<file path="src/rtl/dmux_pkt_steer.sv">
// Packet-level steering controller for a 1-to-2 stream demultiplexer.
// One registered holding stage; destination chosen at the first beat and locked until the last.
module dmux_pkt_steer #(
    parameter int DW = 8,
    parameter int CW = 8
) (
    input  logic          clk,
    input  logic          rst,
    input  logic          mode,
    input  logic          in_valid,
    input  logic [DW-1:0] in_data,
    input  logic          in_last,
    output logic          in_ready,
    output logic          out0_valid,
    output logic [DW-1:0] out0_data,
    output logic          out0_last,
    input  logic          out0_ready,
    output logic          out1_valid,
    output logic [DW-1:0] out1_data,
    output logic          out1_last,
    input  logic          out1_ready,
    output logic          sel,
    output logic          busy,
    output logic [CW-1:0] pkt_cnt0,
    output logic [CW-1:0] pkt_cnt1
);

    typedef enum logic {
        IDLE = 1'b0,
        PKT  = 1'b1
    } state_t;

    state_t        state_q, state_d;
    logic          hold_valid_q, hold_valid_d;
    logic [DW-1:0] hold_data_q, hold_data_d;
    logic          hold_last_q, hold_last_d;
    logic          hold_dest_q, hold_dest_d;
    logic          sel_q, sel_d;
    logic          rr_ptr_q, rr_ptr_d;
    logic [CW-1:0] cnt0_q, cnt0_d;
    logic [CW-1:0] cnt1_q, cnt1_d;

    logic drain;
    logic accept;
    logic dest;

    // The held beat carries its own destination, so only that output's ready matters.
    assign drain    = hold_valid_q && (hold_dest_q ? out1_ready : out0_ready);
    assign in_ready = !hold_valid_q || drain;
    assign accept   = in_valid && in_ready;
    assign dest     = (state_q == IDLE) ? (mode ? rr_ptr_q : in_data[0]) : sel_q;

    // FSM: state register
    // NOTE: sequential state uses non-blocking assignments so every register
    // samples pre-edge values regardless of statement order.
    always_ff @(posedge clk or posedge rst) begin
        if (rst) begin
            state_q <= IDLE;
        end else begin
            state_q <= state_d;
        end
    end

    // FSM: next state
    // NOTE: every combinational output gets a default first so no latch is inferred.
    always_comb begin
        state_d = state_q;
        if (accept) begin
            case (state_q)
                IDLE:    if (!in_last) state_d = PKT;
                PKT:     if (in_last)  state_d = IDLE;
                default: state_d = IDLE;
            endcase
        end
    end

    // FSM: outputs
    always_comb begin
        busy = (state_q == PKT);
    end

    // Holding stage, destination lock and packet counters
    always_comb begin
        hold_valid_d = hold_valid_q;
        hold_data_d  = hold_data_q;
        hold_last_d  = hold_last_q;
        hold_dest_d  = hold_dest_q;
        sel_d        = sel_q;
        rr_ptr_d     = rr_ptr_q;
        cnt0_d       = cnt0_q;
        cnt1_d       = cnt1_q;

        if (accept) begin
            hold_valid_d = 1'b1;
            hold_data_d  = in_data;
            hold_last_d  = in_last;
            hold_dest_d  = dest;
            if (state_q == IDLE) begin
                sel_d = dest;
                if (mode) rr_ptr_d = ~rr_ptr_q;
            end
            if (in_last) begin
                if (dest) cnt1_d = cnt1_q + CW'(1);
                else      cnt0_d = cnt0_q + CW'(1);
            end
        end else if (drain) begin
            hold_valid_d = 1'b0;
        end
    end

    // NOTE: the holding data register is reset too, so outputs read back zero
    // after reset rather than stale pre-reset data.
    always_ff @(posedge clk or posedge rst) begin
        if (rst) begin
            hold_valid_q <= 1'b0;
            hold_data_q  <= '0;
            hold_last_q  <= 1'b0;
            hold_dest_q  <= 1'b0;
            sel_q        <= 1'b0;
            rr_ptr_q     <= 1'b0;
            cnt0_q       <= '0;
            cnt1_q       <= '0;
        end else begin
            hold_valid_q <= hold_valid_d;
            hold_data_q  <= hold_data_d;
            hold_last_q  <= hold_last_d;
            hold_dest_q  <= hold_dest_d;
            sel_q        <= sel_d;
            rr_ptr_q     <= rr_ptr_d;
            cnt0_q       <= cnt0_d;
            cnt1_q       <= cnt1_d;
        end
    end

    assign out0_valid = hold_valid_q && !hold_dest_q;
    assign out0_data  = hold_dest_q ? '0 : hold_data_q;
    assign out0_last  = hold_dest_q ? 1'b0 : hold_last_q;
    assign out1_valid = hold_valid_q && hold_dest_q;
    assign out1_data  = hold_dest_q ? hold_data_q : '0;
    assign out1_last  = hold_dest_q ? hold_last_q : 1'b0;
    assign sel        = sel_q;
    assign pkt_cnt0   = cnt0_q;
    assign pkt_cnt1   = cnt1_q;

endmodule

</file>
<file path="config.mk">
export PLATFORM = ihp-sg13g2
export DESIGN_NAME = dmux_pkt_steer
export DESIGN_NICKNAME = d
export VERILOG_FILES = /design/src/rtl/dmux_pkt_steer.sv
export SDC_FILE = /design/constraint.sdc
export NUM_CORES = 1
export LEC_CHECK = 0
export BUFFER_PORTS_ARGS = -buffer_cell sg13g2_buf_2
export CORE_ASPECT_RATIO = 1.25
export CORE_UTILIZATION = 55
export CTS_CLUSTER_DIAMETER = 80
export CTS_CLUSTER_SIZE = 6
export DETAILED_ROUTE_END_ITERATION = 8
export HOLD_SLACK_MARGIN = 0.1
export MAX_ROUTING_LAYER = Metal4
export PLACE_DENSITY = 0.88
export SLEW_MARGIN = 0
export SYNTH_ARGS = -nofsm -noshare
export SYNTH_HDL_FRONTEND = slang
export SYNTH_SLANG_ARGS = --single-unit
</file>
<file path="constraint.sdc">
create_clock -name clk -period 2 [get_ports clk]
set_input_delay 0.3 -clock clk [delete_from_list [all_inputs] [get_ports clk]]
set_output_delay 0.3 -clock clk [all_outputs]
set_load 0.005 [all_outputs]
</file>
==> impl_metrics.yaml, run 1 <==
cts:
  cts_sinks: 30
  cts_buffers: 9
  path_clk_slew_ns: 0.04
  cts_tree: "built"
  htree_levels: 3
  clockBufferDepth: 2
  cts_setup_buffers: 0
  cts_resized: 0
  clkLatencyLatePin_ns: 0.21
  clock-root-buffer: "buf_4"
  ctsHoldBuffers: 0
status:
  status: "finished clean"
timing:
  finalClockSkew_ns: 0.003860
  slew_headroom_pct: 82.46
  fin_crit_ns: 1.353
  maxSlewViolCount: 0
  rsz0062_at_grt: "false"
  max_freq_mhz: 739.2
  drv_fanout: 0
  hold_viol: 0
  fin_setup_tns_ns: 0
  min_period_over_period_pct: 67.64
  finalSetupViolations: 0
  tightest_slew_ns: 0.4397
logic_synthesis:
  synth_area_um2: 2789
  synth_compound_area_share_pct: 1.627
  netlist-cell-type-count: 22
  synth_cells: 136
  synth.top_cell.area_share_pct: 52.70
  synthSimpleGateAreaFrac_pct: 23.03
  synth_common_cells: "30 x dfrbpq_1, 13 x xor2_1, 11 x mux2_1, 11 x nor4_2, 10 x and2_1"
  synth_seq_cells: 30
  synth.largest_area_cell: "dfrbpq_1"
  synth_area_leaders: "dfrbpq_1 53%, nor4_2 8.6%, mux2_1 7.2%, xor2_1 6.8%, and2_1 3.3%"
  synth_xor_area_share_pct: 8.848
  synth_seq_area_share_pct: 52.70
  synth_comb_area_leader: "simple AND/OR/NAND/NOR gates"
  synth_warnings: 1
  muxShareOfSynthArea_pct: 7.872
  syn_area_per_cell_um2: 20.51
  yosysMostFrequentCell: "dfrbpq_1"
  synthFlopType: "dfrbpq_1"
  syn_nets: 151
min_path:
  min_path_type: "in2reg"
  min_path_cells: 2
global_route:
  grt-ovfl-total: 0
  grt_pass1_wl_mm: 8.244
  grt_pass1_vias: 1294
  grtUsageTotal_pct: 9.656
  antenna_found_initial: 0
  grt_max_degree: 9
setup_path:
  cp.arrival_ns: 1.45
  critical_path_required_ns: 2.09
  startpoint_type: "flop"
  cp_slowest_stage_delay_ns: 0.27
  crit_slowest_cell: "o21ai_1"
  reg2reg_depth: 5
  worstPathMaxFanout: 8
  crit_path_frequent_cell: "mux2_1"
  cp_cell_sequence: "mux2_1 -> o21ai_1 -> buf_1 -> nor2_1 -> mux2_1"
  cp-end-kind: "flop"
  path_class: "reg2reg"
route:
  drt-initial-drc-count: 76
  drc_errors: 0
  post_drt_via_cell_ratio: 5.717
  first_pass_iters: 4
  drtAntennaViolNets: 0
  wirelength_mm: 5.255
  dr_total_vias: 1172
  wl_per_cell_um: 25.63
final_layout:
  fin_nets: 220
  area_delta_synth_final_pct: 21.34
  drive_above_1_share_pct: 36.10
  antenna_cells: 0
floorplanning:
  core_um2: 4790
  nWellTaps: 0
  fp.dieW_um: 98.69
  dieArea_um2: 11310
  io-pin-count: 54
  die_height_um: 114.6
  core.rowCount: 20
  start_util_pct: 58.22
job:
  maxCapViolations: 0
power_and_ir_drop:
  powerDensity_nw_per_um2: 620.3
  vdd_drop_max_uv: 5054
  power_leakage_nw: 110.4
  power_mw: 2.099
placed_design:
  hpwl_mm: 4.288
  portBuffers: 53
  routabilityCongestion: 0.6309
-- metrics by stage --
stage	cells	utilization, %	area, µm²	hold WS, ns	setup slack [ns]
final	205	70.64	3384	0.2626	0.6471
after global routing	205	70.64	3384	0.2439	0.5123
after CTS	205	70.64	3384	0.2534	0.6443
after detailed placement	194	67.69	3242	0.2708	0.6055
after global placement	194	67.69	3242	0.2664	0.6460
after floorplan	136	-	2789	0.2559	0.9567
-- registers in the layout (all words and copies together) (netlist names) --
name          count
pkt_cnt1          8
hold_last_q       1
hold_dest_q       1
hold_data_q       8
pkt_cnt0          8
busy              1
sel               1
hold_valid_q      1
rr_ptr_q          1
-- where the power goes --
part | switching [mW] | internal, mW
combinational | 0.282 | 0.321
sequential | 0.124 | 1.07
clock | 0.139 | 0.167
total | 0.545 | 1.55
-- critical path: cells and delay by family (launching register included) --
family,cells,cell delay (ns)
buf+inv,1,0.27
simple gates,1,0.08
flops,1,0.26
compound gates,1,0.27
mux,2,0.34
-- area by class of cell --
| class | instances | area, µm² |
|---|---|---|
| repair buffers | 66 | 575.2 |
| fillers | 221 | 1406 |
| clock buffers | 9 | 130.6 |
| multi-input cells | 90 | 1154 |
| clock inverters | 2 | 10.89 |
| flip-flops and latches | 30 | 1470 |
| inverters | 8 | 43.55 |
-- placed cells by master, fill, tap and decap left out --
cell type / n
nor2b_1: 9
inv_1: 10
nor4_1: 1
xor2_1: 13
or2_1: 1
mux2_2: 1
buf_2: 53
nand4_1: 3
mux2_1: 11
nor2_1: 2
nor3_1: 5
o21ai_1: 5
and4_1: 1
xnor2_1: 4
buf_4: 9
nand2_1: 8
nor4_2: 11
nand3_1: 2
and2_1: 10
dfrbpq_1: 30
nand2b_1: 3
buf_1: 13
-- final timing paths --
check,from,end,slack (ns)
max in group asynchronous,rst,hold_data_q[7],1.11
min reg2reg,pkt_cnt1[7],pkt_cnt1[7],0.28
max,hold_dest_q,sel,0.65
min,in_last,busy,0.26
min in group asynchronous,rst,pkt_cnt0[0],0.34
max reg2reg,hold_dest_q,sel,0.65
-- cell families (layout without fill, tap and decap cells) --
logic type | Yosys count | in the layout
buffers and inverters | 16 | 85
xor gates and xnor gates | 17 | 17
DFF | 30 | 30
and+or+nand+nor | 56 | 56
muxes | 12 | 12
AOI/OAI and AO/OA | 5 | 5
-- layer usage --
metal   global-route usage (%)  wire length (µm)  vias up
Metal1                       -                 -      619
Metal2                   18.49              2942      543
Metal3                   10.27              2293       10
Metal4                       0                20        0
Metal5                       -                 0        -
Power figures use the tool's default switching activity.
==> inputs of run 2 (changes only) <==
--- a/config.mk
+++ b/config.mk
@@ -7,13 +7,13 @@
 export LEC_CHECK = 0
 export BUFFER_PORTS_ARGS = -buffer_cell sg13g2_buf_2
 export CORE_ASPECT_RATIO = 1.25
-export CORE_UTILIZATION = 55
+export CORE_UTILIZATION = 51
 export CTS_CLUSTER_DIAMETER = 80
 export CTS_CLUSTER_SIZE = 6
 export DETAILED_ROUTE_END_ITERATION = 8
 export HOLD_SLACK_MARGIN = 0.1
 export MAX_ROUTING_LAYER = Metal4
-export PLACE_DENSITY = 0.88
+export PLACE_DENSITY = 0.82
 export SLEW_MARGIN = 0
 export SYNTH_ARGS = -nofsm -noshare
 export SYNTH_HDL_FRONTEND = slang
==> constraint.sdc (replaced) <==
create_clock -name clk -period 1.3 [get_ports clk]
set_input_delay 0.195 -clock clk [delete_from_list [all_inputs] [get_ports clk]]
set_output_delay 0.195 -clock clk [all_outputs]
set_load 0.005 [all_outputs]
==> run 2 against run 1 <==
  * Sequential cell count stayed put
  * Register-to-register slack worse by 0.53 ns
  * Die area is 5.2% higher
  * Power is 56% higher
  * Largest cell class unchanged
  * Critical endpoint is now out1_data[3]
  * Combinational power is 61% higher
  * Sequential power is 53% higher
  * Routed wire length is 3.5% higher
  * Global-route usage is 0.065 points lower
==> impl_metrics.yaml, run 2 (synthesis gave the netlist of run 1 again) <==
status:
  status: "finished clean"
timing:
  hold_viol: 0
  min_period_over_period_pct: 91.64
  maxSlewViolCount: 0
  fin_setup_tns_ns: 0
  drv_fanout: 0
  rsz0062_at_grt: "false"
  worst_slack_ns: 0.1086
  slew_headroom_pct: 90.55
  tightest_slew_ns: 0.2371
  finalClockSkew_ns: 0.003913
  fin_crit_ns: 1.191
  finalSetupViolations: 0
  max_freq_mhz: 839.4
route:
  drc_errors: 0
  wl_per_cell_um: 25.79
  post_drt_via_cell_ratio: 5.616
  first_pass_iters: 4
  dr_total_vias: 1185
  drtAntennaViolNets: 0
  drt-initial-drc-count: 64
  wirelength_mm: 5.441
placed_design:
  place_area_um2: 3313
  pre_cts_slack_ns: 0.09593
  routabilityCongestion: 0.6646
  portBuffers: 53
  hpwl_mm: 4.286
global_route:
  grt_pass1_vias: 1316
  grt-ovfl-total: 0
  antenna_found_initial: 0
  grt_pass1_wl_mm: 8.791
  grt_max_degree: 9
  grtUsageTotal_pct: 9.590
final_layout:
  fin_nets: 226
  layout_commonest_cell: "buf_2"
  drive_above_1_share_pct: 37.91
  final_cell_mix: "57 x buf_2, 30 x dfrbpq_1, 13 x xor2_1, 13 x buf_1"
  area_delta_synth_final_pct: 24.01
  antenna_cells: 0
  stdcell_area_um2: 3458
cts:
  cts_buffers: 9
  path_clk_slew_ns: 0.04
  cts_sinks: 30
  cts_tree: "built"
  htree_levels: 3
  clkLatencyLatePin_ns: 0.21
  cts_setup_buffers: 0
  clockBufferDepth: 2
  clock-root-buffer: "buf_4"
  ctsHoldBuffers: 0
min_path:
  min_path_cells: 2
  min_path_type: "in2reg"
floorplanning:
  core_um2: 5220
  start_util_pct: 53.42
  io-pin-count: 54
  nWellTaps: 0
  core.rowCount: 21
  die_height_um: 117.7
  dieArea_um2: 11900
  fp.dieW_um: 101.1
power_and_ir_drop:
  powerDensity_nw_per_um2: 944.1
  power_leakage_nw: 133.0
  power_mw: 3.265
  vdd_drop_max_uv: 9043
setup_path:
  critical_path_required_ns: 1.11
  worstPathMaxFanout: 8
  cp.arrival_ns: 1.00
  startpoint_type: "flop"
  path_class: "reg2out"
  cp-end-kind: "output port"
  reg2reg_depth: 6
job:
  maxCapViolations: 0
==> run 2: timing repair <==
item,in CTS,in global routing
resized for setup,1,1
hold endpoints to repair,0,0
endpoints found under the setup margin,2,5
==> run 2: routing by layer <==
metal	global-route usage, %	vias to the layer above	wire length, µm
Metal4	0	0	94
Metal1	-	632	-
Metal2	18.49	541	2927
Metal5	-	-	0
Metal3	10.09	12	2419
==> run 2: path summary, 6_finish.rpt <==
kind / from / slack [ns] / end
max: hold_dest_q / 0.11 / out1_data[3]
min: in_last / 0.15 / busy
max reg2reg: hold_dest_q / 0.12 / pkt_cnt0[3]
min reg2reg: pkt_cnt0[7] / 0.27 / pkt_cnt0[7]
max in group asynchronous: rst / 0.69 / pkt_cnt0[3]
min in group asynchronous: rst / 0.30 / pkt_cnt0[4]
==> run 2: final cells by class <==
| type | count | area (µm²) |
|---|---|---|
| fill | 249 | 1762 |
| sequential | 30 | 1470 |
| multi-input combinational | 90 | 1154 |
| timing repair buffer | 72 | 649.6 |
| clock buffer | 9 | 130.6 |
| inverter | 8 | 43.55 |
| clock inverter | 2 | 10.89 |
==> run 2: critical path: stages (launching register included) <==
cell	delay [ns]
dfrbpq_1	0.19
buf_1	0.15
buf_2	0.15
buf_2	0.13
and2_1	0.10
buf_2	0.07
==> run 2: report_power, final <==
part / internal, mW / switching (mW)
combinational: 0.527 / 0.444
clock: 0.257 / 0.215
sequential: 1.64 / 0.182
total: 2.42 / 0.841
==> run 2: metrics by stage <==
step	std cells	hold WS (ns)	utilization, %
global route	211	0.1379	66.25
CTS	211	0.1395	66.21
global placement	200	0.2663	63.47
detailed placement	200	0.2669	63.47
finish	211	0.1486	66.25
floorplan	136	0.2559	-
==> inputs of run 3 (changes only) <==
--- a/config.mk
+++ b/config.mk
@@ -5,6 +5,7 @@
 export SDC_FILE = /design/constraint.sdc
 export NUM_CORES = 1
 export LEC_CHECK = 0
+export ABC_AREA = 1
 export BUFFER_PORTS_ARGS = -buffer_cell sg13g2_buf_2
 export CORE_ASPECT_RATIO = 1.25
 export CORE_UTILIZATION = 51
@@ -12,8 +13,8 @@
 export CTS_CLUSTER_SIZE = 6
 export DETAILED_ROUTE_END_ITERATION = 8
 export HOLD_SLACK_MARGIN = 0.1
-export MAX_ROUTING_LAYER = Metal4
 export PLACE_DENSITY = 0.82
+export SKIP_LAST_GASP = 1
 export SLEW_MARGIN = 0
 export SYNTH_ARGS = -nofsm -noshare
 export SYNTH_HDL_FRONTEND = slang
==> run 3 against run 2 <==
  * Sequential power up 3%
  * Cell area up 0.47%
  * Synthesized cell count up 41%
  * Power up 3.3%
  * Critical path depth unchanged
  * Area after synthesis up 1.2%
  * Register-to-register slack better by 0.07 ns
  * Routed wire length down 11%
  * Clock skew down 0.0026 ns
  * Utilization down 0.17 points
  * Sequential cell count unchanged
  * Global-route usage down 3.7 points
  * Largest power group unchanged
==> impl_metrics.yaml, run 3 <==
status:
  status: "finished clean"
final_layout:
  antenna_cells: 0
  fin_util_pct: 66.08
  final_cell_mix: "54 x buf_2, 43 x nand2_1, 32 x inv_1"
  area_delta_synth_final_pct: 23.15
  drive_above_1_share_pct: 26.72
  fin_nets: 277
  stdcell_area_um2: 3475
  layout_commonest_cell: "buf_2"
global_route:
  grt_max_degree: 9
  antenna_found_initial: 0
  grt-ovfl-total: 0
  grt_pass1_wl_mm: 7.826
  grt_pass1_vias: 1320
  grtUsageTotal_pct: 5.931
floorplanning:
  start_util_pct: 53.66
  die_height_um: 118.2
  nWellTaps: 0
  core_um2: 5258
  io-pin-count: 54
  dieArea_um2: 12000
  fp.dieW_um: 101.5
  core.rowCount: 21
timing:
  min_period_over_period_pct: 87.63
  maxSlewViolCount: 0
  max_freq_mhz: 877.8
  fin_crit_ns: 1.139
  fin_setup_tns_ns: 0
  tightest_slew_ns: 0.2209
  finalClockSkew_ns: 0.001329
  hold_viol: 0
  finalSetupViolations: 0
  slew_headroom_pct: 91.19
  rsz0062_at_grt: "false"
  drv_fanout: 0
power_and_ir_drop:
  power_leakage_nw: 129.2
  vdd_drop_max_uv: 5976
  powerDensity_nw_per_um2: 970.9
logic_synthesis:
  synthFlopType: "dfrbpq_1"
  netlist-cell-type-count: 20
  synth_warnings: 1
  synth_seq_area_share_pct: 52.09
  synth.top_cell.area_share_pct: 52.09
  syn_area_per_cell_um2: 14.69
  synth_common_cells: "43 x nand2_1, 30 x dfrbpq_1, 30 x inv_1"
  synth_area_um2: 2821
  yosysMostFrequentCell: "nand2_1"
  synth.largest_area_cell: "dfrbpq_1"
  synth_area_leaders: "dfrbpq_1 52%, nand2_1 11%, xnor2_1 6.2%, inv_1 5.8%, nor2_1 5.7%"
  synth_cells: 192
  syn_nets: 207
  synth_seq_cells: 30
setup_path:
  cp-end-kind: "output port"
  worstPathMaxFanout: 8
  reg2reg_depth: 9
  startpoint_type: "flop"
  critical_path_required_ns: 1.11
  cp.arrival_ns: 0.94
  path_class: "reg2out"
cts:
  path_clk_slew_ns: 0.04
  clkLatencyLatePin_ns: 0.21
  cts_sinks: 30
  clock-root-buffer: "buf_4"
  ctsHoldBuffers: 0
  clockBufferDepth: 2
  cts_tree: "built"
  htree_levels: 3
  cts_resized: 0
  cts_setup_buffers: 0
  cts_buffers: 9
route:
  wl_per_cell_um: 18.54
  drt-initial-drc-count: 27
  first_pass_iters: 4
  drc_errors: 0
  post_drt_via_cell_ratio: 4.916
  dr_total_vias: 1288
  drtAntennaViolNets: 0
  wirelength_mm: 4.858
min_path:
  min_path_type: "in2reg"
  min_path_cells: 3
placed_design:
  hpwl_mm: 3.951
  portBuffers: 53
  place_area_um2: 3333
  routabilityCongestion: 0.5203
job:
  maxCapViolations: 0
-- run 3: cell count changes in the layout (fill, tap and decap cells not counted), sizes merged, moves of 8 or more --
| cell | delta |
|---|---|
| nor4 | -12 |
| nor2 | +22 |
| a21oi | +11 |
| inv | +23 |
| xnor2 | +8 |
| xor2 | -10 |
| mux2 | -12 |
| o21ai | +9 |
| nand2 | +37 |
| and2 | -10 |
-- run 3: cell type report --
| class | instances | area [µm²] |
|---|---|---|
| Timing Repair Buffer | 66 | 584.2 |
| Inverter | 31 | 170.6 |
| Clock inverter | 2 | 10.89 |
| Fill cell | 273 | 1784 |
| Clock buffer | 9 | 130.6 |
| Sequential cell | 30 | 1470 |
| Multi-Input combinational cell | 124 | 1109 |
-- run 3: worst paths after layout --
| check | to | from | slack (ns) |
|---|---|---|---|
| max | out1_data[4] | hold_dest_q | 0.16 |
| max in group asynchronous | pkt_cnt0[7] | rst | 0.71 |
| min | hold_data_q[5] | in_data[5] | 0.16 |
| max reg2reg | hold_data_q[7] | hold_valid_q | 0.19 |
| min in group asynchronous | pkt_cnt1[0] | rst | 0.30 |
| min reg2reg | rr_ptr_q | rr_ptr_q | 0.28 |
-- run 3: layer usage --
| metal | wire length, µm | vias up | GRT usage (%) | share of wire (%) |
|---|---|---|---|---|
| Metal5 | 0 | - | 0 | 0 |
| Metal3 | 2159 | 17 | 9.032 | 44 |
| Metal4 | 157 | 0 | 0.4532 | 3.2 |
| Metal1 | - | 746 | - | - |
| Metal2 | 2541 | 525 | 15.20 | 52 |
-- run 3: logic make-up (layout without fill, tap and decap cells) --
| family | count (synthesis) | in the layout | synth area share [%] |
|---|---|---|---|
| flip-flops | 30 | 30 | 52.09 |
| XOR/XNOR | 15 | 15 | 7.717 |
| buffers and inverters | 38 | 108 | 8.617 |
| AO/OA/AOI/OAI | 26 | 26 | 8.489 |
| AND/OR/NAND/NOR | 83 | 83 | 23.09 |
-- run 3: power by group --
| group | switching, mW | total (mW) | internal, mW |
|---|---|---|---|
| Combinational | 0.518 | 1.04 | 0.525 |
| Clock | 0.202 | 0.459 | 0.257 |
| Sequential | 0.178 | 1.87 | 1.69 |
-- run 3: worst max-delay path, cell delays in order, from the launching register on --
cell      delay, ns
dfrbpq_1       0.20
buf_1          0.15
buf_1          0.18
nand2_1        0.08
inv_1          0.04
buf_2          0.08
-- run 3: stage by stage --
| stage | hold WS, ns | total power [mW] | cells | setup slack, ns |
|---|---|---|---|---|
| final | 0.1634 | 3.373 | 262 | 0.1608 |
| after CTS | 0.1521 | 3.419 | 262 | 0.1427 |
| after detailed placement | 0.2760 | 2.953 | 251 | 0.1657 |
| after floorplan | 0.2600 | 2.441 | 192 | 0.3788 |
| after global placement | 0.2730 | 2.923 | 251 | 0.2035 |
| after global routing | 0.1483 | 3.601 | 262 | 0.05152 |
